$ cat config.mk
export PLATFORM = ihp-sg13g2
export DESIGN_NAME = controlador_fetch_flat
export DESIGN_NICKNAME = d
export VERILOG_FILES = /design/src/rtl/controlador_fetch_if.sv /design/src/rtl/controlador_fetch.sv /design/src/flat_wrapper.sv
export SDC_FILE = /design/constraint.sdc
export NUM_CORES = 1
export LEC_CHECK = 0
export ABC_AREA = 0
export BUFFER_PORTS_ARGS = -buffer_cell sg13g2_buf_2
export CAP_MARGIN = 10
export CORE_UTILIZATION = 40
export CTS_CLUSTER_DIAMETER = 120
export DETAILED_ROUTE_END_ITERATION = 12
export GPL_TIMING_DRIVEN = 0
export HOLD_SLACK_MARGIN = 0.15
export PLACE_DENSITY = 0.69
export SKIP_CTS_REPAIR_TIMING = 1
export SYNTH_ARGS = -nofsm -noshare
export SYNTH_HDL_FRONTEND = slang
export SYNTH_SLANG_ARGS = --single-unit
$ cat constraint.sdc
create_clock -name clk -period 2.8 [get_ports clk]
set_input_delay 0.14 -clock clk [delete_from_list [all_inputs] [get_ports clk]]
set_output_delay 0.14 -clock clk [all_outputs]
set_load 0.02 [all_outputs]
$ cat src/rtl/controlador_fetch_if.sv
// ROM read bus and debug/loader read port shared by the fetch controller.
// slave = fetch controller side, master = ROM plus debug requester side.
interface controlador_fetch_if #(
  parameter int ADDR_W = 10,
  parameter int DATA_W = 32
);
  logic [ADDR_W-1:0] mem_addr;
  logic [DATA_W-1:0] mem_instr;
  logic              dbg_req;
  logic [ADDR_W-1:0] dbg_addr;
  logic              dbg_gnt;
  logic [DATA_W-1:0] dbg_data;
  logic              dbg_rvalid;

  modport slave (
    output mem_addr,
    input  mem_instr,
    input  dbg_req,
    input  dbg_addr,
    output dbg_gnt,
    output dbg_data,
    output dbg_rvalid
  );

  modport master (
    input  mem_addr,
    output mem_instr,
    output dbg_req,
    output dbg_addr,
    input  dbg_gnt,
    input  dbg_data,
    input  dbg_rvalid
  );
endinterface

$ cat src/rtl/controlador_fetch.sv
// Fetch controller: owns the PC, loads IF/ID, handles stall/redirect/HLT; ROM port shared with a debug reader.
// The debug reader and its bounded-wait slot stealing exist only when DBG_PORT_EN is defined.
module controlador_fetch #(
  parameter int                 ADDR_W       = 10,
  parameter int                 DATA_W       = 32,
  parameter logic [ADDR_W-1:0]  RESET_PC     = '0,
  parameter logic [DATA_W-1:0]  HALT_WORD    = '0,
  parameter int                 DBG_MAX_WAIT = 8
) (
  input  logic                clk,
  input  logic                rst_n,
  controlador_fetch_if.slave  bus,
  input  logic                stall,
  input  logic                redirect_valid,
  input  logic [ADDR_W-1:0]   redirect_target,
  output logic [DATA_W-1:0]   if_instr,
  output logic [ADDR_W-1:0]   if_pc,
  output logic                if_valid,
  output logic                halted
);

  typedef enum logic [1:0] {ST_BOOT, ST_RUN, ST_HALT} state_t;

  state_t              state_q, state_d;
  logic [ADDR_W-1:0]   pc_q, pc_d;
  logic [DATA_W-1:0]   if_instr_q, if_instr_d;
  logic [ADDR_W-1:0]   if_pc_q, if_pc_d;
  logic                if_valid_q, if_valid_d;
  logic                halted_q, halted_d;
  logic                dbg_gnt;

`ifdef DBG_PORT_EN
  localparam int WAIT_W = $clog2(DBG_MAX_WAIT + 1);

  logic [WAIT_W-1:0]   wait_cnt_q, wait_cnt_d;
  logic [DATA_W-1:0]   dbg_data_q, dbg_data_d;
  logic                dbg_rvalid_q, dbg_rvalid_d;

  // The cycle after a grant carries rvalid; the requester is retiring, so no grant then.
  always_comb begin
    dbg_gnt = 1'b0;
    if (bus.dbg_req && !dbg_rvalid_q) begin
      case (state_q)
        ST_RUN:  dbg_gnt = !redirect_valid &&
                           (stall || (wait_cnt_q == WAIT_W'(DBG_MAX_WAIT)));
        ST_HALT: dbg_gnt = 1'b1;
        default: dbg_gnt = 1'b0;
      endcase
    end
  end

  always_comb begin
    wait_cnt_d   = wait_cnt_q;
    dbg_rvalid_d = dbg_gnt;
    dbg_data_d   = dbg_gnt ? bus.mem_instr : dbg_data_q;
    if (dbg_gnt || !bus.dbg_req) begin
      wait_cnt_d = '0;
    end else if (state_q == ST_RUN && wait_cnt_q != WAIT_W'(DBG_MAX_WAIT)) begin
      wait_cnt_d = wait_cnt_q + WAIT_W'(1);
    end
  end

  always_ff @(posedge clk or negedge rst_n) begin
    if (!rst_n) begin
      wait_cnt_q   <= '0;
      dbg_data_q   <= '0;
      dbg_rvalid_q <= 1'b0;
    end else begin
      wait_cnt_q   <= wait_cnt_d;
      dbg_data_q   <= dbg_data_d;
      dbg_rvalid_q <= dbg_rvalid_d;
    end
  end

  assign bus.mem_addr   = dbg_gnt ? bus.dbg_addr : pc_q;
  assign bus.dbg_gnt    = dbg_gnt;
  assign bus.dbg_data   = dbg_data_q;
  assign bus.dbg_rvalid = dbg_rvalid_q;
`else
  logic unused_dbg;

  assign dbg_gnt        = 1'b0;
  assign unused_dbg     = ^{bus.dbg_req, bus.dbg_addr};
  assign bus.mem_addr   = pc_q;
  assign bus.dbg_gnt    = 1'b0;
  assign bus.dbg_data   = '0;
  assign bus.dbg_rvalid = 1'b0;
`endif

  always_comb begin
    state_d    = state_q;
    pc_d       = pc_q;
    if_instr_d = if_instr_q;
    if_pc_d    = if_pc_q;
    if_valid_d = if_valid_q;
    halted_d   = halted_q;
    case (state_q)
      ST_BOOT: state_d = ST_RUN;
      ST_RUN: begin
        if (redirect_valid) begin
          pc_d       = redirect_target;
          if_valid_d = 1'b0;
        end else if (!stall) begin
          if (dbg_gnt) begin
            if_valid_d = 1'b0;
          end else begin
            if_instr_d = bus.mem_instr;
            if_pc_d    = pc_q;
            if_valid_d = 1'b1;
            // HLT still enters IF/ID so it drains down the pipe; the PC parks on it.
            if (bus.mem_instr == HALT_WORD) begin
              state_d  = ST_HALT;
              halted_d = 1'b1;
            end else begin
              pc_d = pc_q + ADDR_W'(1);
            end
          end
        end
      end
      ST_HALT: begin
        if (!stall) if_valid_d = 1'b0;
        if (redirect_valid) begin
          pc_d     = redirect_target;
          halted_d = 1'b0;
          state_d  = ST_RUN;
        end
      end
      default: state_d = ST_BOOT;
    endcase
  end

  always_ff @(posedge clk or negedge rst_n) begin
    if (!rst_n) begin
      state_q    <= ST_BOOT;
      pc_q       <= RESET_PC;
      if_instr_q <= '0;
      if_pc_q    <= '0;
      if_valid_q <= 1'b0;
      halted_q   <= 1'b0;
    end else begin
      state_q    <= state_d;
      pc_q       <= pc_d;
      if_instr_q <= if_instr_d;
      if_pc_q    <= if_pc_d;
      if_valid_q <= if_valid_d;
      halted_q   <= halted_d;
    end
  end

  assign if_instr = if_instr_q;
  assign if_pc    = if_pc_q;
  assign if_valid = if_valid_q;
  assign halted   = halted_q;

endmodule

$ cat src/flat_wrapper.sv
// flat-port wrapper written by rule: the top's interface ports become plain ports
module controlador_fetch_flat 
#(
  parameter int                 ADDR_W       = 10,
  parameter int                 DATA_W       = 32,
  parameter logic [ADDR_W-1:0]  RESET_PC     = '0,
  parameter logic [DATA_W-1:0]  HALT_WORD    = '0,
  parameter int                 DBG_MAX_WAIT = 8
)
  (clk, rst_n, stall, redirect_valid, redirect_target, if_instr, if_pc, if_valid, halted, bus_mem_addr, bus_mem_instr, bus_dbg_req, bus_dbg_addr, bus_dbg_gnt, bus_dbg_data, bus_dbg_rvalid);
  controlador_fetch_if #(.ADDR_W(ADDR_W), .DATA_W(DATA_W)) bus_i ();
  input  logic clk;
  input  logic rst_n;
  input  logic stall;
  input  logic redirect_valid;
  input  logic [ADDR_W-1:0] redirect_target;
  output logic [DATA_W-1:0] if_instr;
  output logic [ADDR_W-1:0] if_pc;
  output logic if_valid;
  output logic halted;
  output wire logic [$bits(bus_i.mem_addr)-1:0] bus_mem_addr;
  input wire logic [$bits(bus_i.mem_instr)-1:0] bus_mem_instr;
  input wire logic [$bits(bus_i.dbg_req)-1:0] bus_dbg_req;
  input wire logic [$bits(bus_i.dbg_addr)-1:0] bus_dbg_addr;
  output wire logic [$bits(bus_i.dbg_gnt)-1:0] bus_dbg_gnt;
  output wire logic [$bits(bus_i.dbg_data)-1:0] bus_dbg_data;
  output wire logic [$bits(bus_i.dbg_rvalid)-1:0] bus_dbg_rvalid;
  assign bus_mem_addr = bus_i.mem_addr;
  assign bus_i.mem_instr = bus_mem_instr;
  assign bus_i.dbg_req = bus_dbg_req;
  assign bus_i.dbg_addr = bus_dbg_addr;
  assign bus_dbg_gnt = bus_i.dbg_gnt;
  assign bus_dbg_data = bus_i.dbg_data;
  assign bus_dbg_rvalid = bus_i.dbg_rvalid;
  controlador_fetch #(.ADDR_W(ADDR_W), .DATA_W(DATA_W), .RESET_PC(RESET_PC), .HALT_WORD(HALT_WORD), .DBG_MAX_WAIT(DBG_MAX_WAIT)) u_core (.clk(clk), .rst_n(rst_n), .bus(bus_i), .stall(stall), .redirect_valid(redirect_valid), .redirect_target(redirect_target), .if_instr(if_instr), .if_pc(if_pc), .if_valid(if_valid), .halted(halted));
endmodule
==> run metrics, run 1 <==
Area Overhead vs Synth 40.53%; layout cell share with drive strength beyond 1 ~28%; Initial Utilization 41.99%; Die H 145.8 um; Setup Viol. Count Final 0; drt total wl ~12000 um; clock buffer depth 2; DRC violations left 0; Mapped Cells ~250; Non-Filler Instances roughly 440; crit start category primary input; Distinct cells, synth 24; Post-Route Setup TNS 0 ns; final design utilization 59.01%; Num Clock Sinks 56; Total Power ~2000 uW; Pwr Density 283.9 nW/um2; Tmin final roughly 1.6 ns; Crit Path Max Fanout 7; status finished, final reports clean; RD Place Congestion 0.5693; Clock Tree Root buf_4; Inst Count DP between 300 and 400; # H-tree levels 3; I/O Buffers 99; antenna violations before repair 0; simple-gate share of the synthesized area a little under an eighth; DRT Pass-1 Iters 4; first-pass GRT wire length between 15000 and 20000 um; pins over their fanout limit 0; final slew viol count 0; DP HPWL between 9000 and 10000 um; Main synth FF type dfrbpq_1; register area share after synthesis a little under three fifths; Max-slew headroom 85.03%; worst vdd rail ir drop around 2.2 mV; Num CTS Buffers 9; Lkg Pwr around 0.35 uW; tap cells 0; largest net degree at the start of global routing 9; CTS tree built; site row count 28; First DRT Iteration DRCs around 140; CP Class in2reg; die area 21240 um2; mapped cell area approximately 5000 um2; unrepaired setup endpoints after global routing false; Max Clk Rate around 0.64 GHz; fill count a little under 600; mux contribution to synthesized area roughly 16%; Worst-path clk slew ~0.05 ns; compound-cell area share of the yosys netlist 8.795%; vias in the first global route 2373; largest family of logic cells by synthesized area multiplexers; all-layer global routing usage just under 7%; Worst-Skew Late Latency around 0.23 ns; top-level port count ~150; Yosys warnings 1; critical path capture point type flip-flop; Worst Setup Slack, final ~1.2 ns; Final Hold Vio Count 0; Hold Crit Class in2reg; Setup Skew roughly 0.0064 ns; DR vias/cell 5.382; Critical Path RT approximately 2.9 ns; Detail Route Antenna Nets 0; Tightest Pin Transition between 0.3 and 0.4 ns; nets about 500; fin crit share a little under three fifths; Syn Area/Cell slightly below 20 um2; arrival time at the worst endpoint roughly 1.7 ns; total congestion overflow 0; Synth Register Bits 56; Die Span X ~150 um; Setup WS pre-CTS between 1 and 1.5 ns; core area between 10000 and 15000 um2; xor and xnor area share after synthesis 0%; Max Cap Viol 0; Antenna Cells 0; Vias 2379; Routed wire per std cell 26.90 um
==> layout make-up <==
cell class                 count  area [um2]  area share (%)
sequential                    56        2743           39.79
timing repair buffer         152        1618           23.47
multi-input combinational    138        1787           25.92
buffer                        40       297.6           4.316
clock buffer                   9       130.6           1.895
tie                           34       246.8           3.579
inverter                      13       70.76           1.026
==> cells in the mapped netlist, types with 5 or more instances <==
cell type   n  area share [%]
nand4_1     6             1.3
o21ai_1    22             4.1
nand2b_1    5            0.92
a22oi_1     9             2.0
nor4_2      8             3.6
dfrbpq_1   56              56
nand2_1    10             1.5
mux2_1     43              16
buf_1      36             5.3
inv_1      13             1.4
a21oi_1     9             1.7
nand3_1     5            0.92
==> final timing paths <==
| check | start | endpoint | slack (ns) | cells after the start |
|---|---|---|---|---|
| setup / recovery | bus_mem_instr[31] | u_core.bus.mem_addr[4] | 1.24 | 7 |
| hold / removal | redirect_target[9] | u_core.bus.mem_addr[9] | 0.16 | 3 |
| setup reg to reg | u_core.state_q[0] | u_core.if_pc[9] | 1.38 | 6 |
| hold reg to reg | u_core.halted | u_core.halted | 0.31 | 2 |
| max in group asynchronous | rst_n | u_core.if_instr[2] | 2.03 | 4 |
| min in group asynchronous | rst_n | u_core.if_instr[20] | 0.46 | 3 |
==> power breakdown <==
group | switching [uW] | internal, uW
Sequential | 53.5 | 1220
Combinational | 212 | 194
Clock | 163 | 119
Total | 429 | 1530
==> critical path, stage by stage <==
cell and delay, ns:
dlygate4sd3_1 0.36, buf_2 0.09, nor4_2 0.16, nand4_1 0.27
o21ai_1 0.31, nand2_2 0.19, a22oi_1 0.12
==> flip-flops by register name, summed over array words and instances (netlist names) <==
signal,count
u_core.if_instr,32
u_core.bus.mem_addr,10
u_core.state_q,2
u_core.halted,1
u_core.if_pc,10
u_core.if_valid,1
==> per-layer routing <==
metal	wire length (um)	track usage, %	share of wire [%]	up-vias
Metal1	-	-	-	1250
Metal2	6392	17.21	54	1069
Metal5	0	0	0	-
Metal4	381	0.1082	3.2	0
Metal3	5115	11.07	43	60
==> per-stage QoR <==
step	hold WS, ns	area, um2
global placement	0.2928	6044
finish	0.1553	6895
CTS	0.07739	6291
floorplan	0.1927	5146
global route	0.1532	6895
detailed placement	0.2950	6160
==> cell families after synthesis <==
group / Yosys count
flip-flops: 56
buffers and inverters: 53
AND/OR/NAND/NOR: 51
AO/OA/AOI/OAI: 44
multiplexers: 43
other: 1
==> cell usage in the layout (no fill, tap or decap) <==
cell and instances:
or2_1 3, buf_4 9, a22oi_1 9, o21ai_1 22
mux2_1 43, nand3_1 5, nand4_1 6, nor2_2 1
buf_2 103, nand2_2 1, and4_1 3, inv_1 13
a221oi_1 1, nand2b_1 5, nor4_2 8, buf_1 52
nand3b_1 1, dfrbpq_1 56, a21oi_1 9, dlygate4sd3_1 37
a21o_1 3, nor2_1 4, nor2b_1 3, tielo 34
nor4_1 1, nand2_1 10
No activity file was read; power rests on OpenSTA's default activity.
==> run 2: changes to the inputs <==
- PLACE_DENSITY: 0.69 -> 0.72
- clock period: 2.8 -> 1.4 ns (I/O delays scaled with it)
==> run metrics, run 2 (synthesis results as in run 1) <==
status finished, final reports clean (unchanged); die area 21240 um2 (unchanged); Worst-Skew Late Latency 0.23 ns (about the same); Setup Skew 0.005609 ns (was 0.006363 ns); Clock Tree Root buf_4 (unchanged); RR Startpoint u_core.state_q[0] (unchanged); # H-tree levels 3 (unchanged); Detail Route Antenna Nets 0 (unchanged); DRT Pass-1 Iters 4 (unchanged); tap cells 0 (unchanged); Hold Crit Class in2reg (unchanged); drt total wl 12020 um (was 11890 um); ordered list of cells on the worst path nor2b_2 -> nand2b_1 -> nor2_2 -> buf_2 -> buf_2 -> mux2_1 (was dlygate4sd3_1 -> buf_2 -> nor4_2 -> nand4_1 -> o21ai_1 -> nand2_2 -> a22oi_1); total congestion overflow 0 (unchanged); hold path cells 6 (was 3); crit start category flip-flop (was primary input); RD Place Congestion 0.5601 (was 0.5693); final design utilization 60.33% (was 59.01%); Worst Hold End u_core.halted (was u_core.bus.mem_addr[9]); Initial Utilization 41.99% (unchanged); placed cell areas 6160 um2 (unchanged); Top delay family on crit path simple AND/OR/NAND/NOR gates (unchanged); First DRT Iteration DRCs 102 (was 136); DR vias/cell 5.264 (was 5.382); largest net degree at the start of global routing 9 (unchanged); CP max-delay cell dfrbpq_1 (was dlygate4sd3_1); CP dominant cell by count buf_2; Antenna Cells 0 (unchanged); Num Clock Sinks 56 (unchanged); Critical Path RT 1.51 ns (was 2.90 ns); layout cell share with drive strength beyond 1 28.16% (was 27.60%); I/O Buffers 99 (unchanged); pins over their fanout limit 0 (unchanged); all-layer global routing usage 7.082% (was 6.913%); worst hold start bus_mem_instr[18] (was redirect_target[9]); Lkg Pwr 0.3398 uW (was 0.3545 uW); Vias 2374 (was 2379); DP HPWL 9199 um (was 9125 um); Bufs and invs on worst path 2 (unchanged); worst vdd rail ir drop 6.944 mV (was 2.224 mV); hold_ws 0.2225 ns (was 0.1553 ns); worst stage delay on the critical path 0.25 ns (was 0.36 ns); WL Metal4 332 um (was 381 um); commonest cells after routing, fill and taps aside buf_2 (106), dfrbpq_1 (56), buf_1 (49) (was buf_2 (103), dfrbpq_1 (56), buf_1 (52)); Metal3 routed WL 4861 um (was 5115 um); fin crit share between 90% and 100%; top-level port count 145 (unchanged); Max Clk Rate a little under 0.8 GHz; Tmin final ~1.3 ns; CP Class reg2reg (was in2reg); Register-to-Register Setup Slack 0.11 ns (was 1.38 ns); Max Cap Viol 0 (unchanged); first-pass GRT wire length 16600 um (was 16240 um); Final Hold Vio Count 0 (unchanged); clock buffer depth 2 (unchanged); stages on the worst setup path 6 (was 7); Crit. Startpoint u_core.state_q[0] (was bus_mem_instr[31]); Finished Cell Area 7049 um2 (was 6895 um2); Crit Path Max Fanout 8 (was 7); vias in the first global route 2361 (was 2373); depth of the most critical reg-to-reg path 6 (unchanged); site row count 28 (unchanged); Pwr Density 556.7 nW/um2 (was 283.9 nW/um2); unrepaired setup endpoints after global routing false (unchanged); Metal2 wire length 6825 um (was 6392 um); Setup Viol. Count Final 0 (unchanged); critical path capture point type flip-flop (unchanged); Largest register FFs 32 (unchanged); CTS tree built (unchanged); core area 11680 um2 (unchanged); Routed wire per std cell 26.65 um (was 26.90 um); antenna violations before repair 0 (unchanged); final slew viol count 0 (unchanged); commonest non-fill, non-tap cell in the layout buf_2 (unchanged); DRC violations left 0 (unchanged); Die Span X 145.8 um (unchanged); arrival time at the worst endpoint 1.40 ns (was 1.66 ns); Die H 145.8 um (unchanged); Max-slew headroom 84.17% (was 85.03%); nets 510 (was 501); Area Overhead vs Synth 43.68% (was 40.53%); Num CTS Buffers 9 (unchanged); Tightest Pin Transition 0.3969 ns (was 0.3754 ns); Reg-to-Reg End u_core.if_instr[14] (was u_core.if_pc[9]); Worst-path clk slew 0.05 ns (about the same)
-- run 2: cell count changes in the layout (fill, tap and decap cells not counted), sizes merged --
cell         change
buf              +1
dlygate4sd3      +8
-- run 2: cell type report --
cell class	instances	area [um2]
Clock buffer	9	130.6
Multi-Input combinational cell	138	1791
Timing Repair Buffer	161	1769
Inverter	13	70.76
Tie cell	34	246.8
Fill cell	610	4636
Sequential cell	56	2743
Buffer	40	297.6
-- run 2: worst min-delay path: cells and delay by family --
kind,cells,cell delay (ns)
buffers and inverters,1,0.06
AND/OR/NAND/NOR,4,0.23
AO/OA/AOI/OAI,1,0.06
-- run 2: metrics by stage --
step	instances	setup TNS (ns)	power, uW	setup slack (ns)
after detailed placement	396	-0.9029	3314	-0.04928
after floorplan	281	0	2959	0.3631
final	451	0	3924	0.1112
after CTS	405	-1.307	3868	-0.06753
after global placement	380	0	3286	0.1070
after global routing	451	0	4084	0.008668
-- run 2: worst max-delay path by stage --
stage | end | slack (ns)
floorplan | u_core.if_pc[2] | 0.36
global placement | u_core.bus.mem_addr[9] | 0.11
detailed placement | u_core.if_pc[9] | -0.05
CTS | u_core.if_pc[9] | -0.07
global route | u_core.if_instr[14] | 0.009
finish | u_core.if_instr[14] | 0.11
-- run 2: per-layer routing --
layer / vias to the layer above / track usage, % / share of wire, %
Metal2: 1040 / 18.53 / 57
Metal1: 1266 / - / -
Metal5: - / 0 / 0
Metal3: 68 / 10.74 / 40
Metal4: 0 / 0 / 2.8
-- run 2: power by group --
part / switching (uW) / total, uW / internal [uW]
sequential: 108 / 2540 / 2430
clock: 320 / 557 / 237
combinational: 428 / 828 / 400
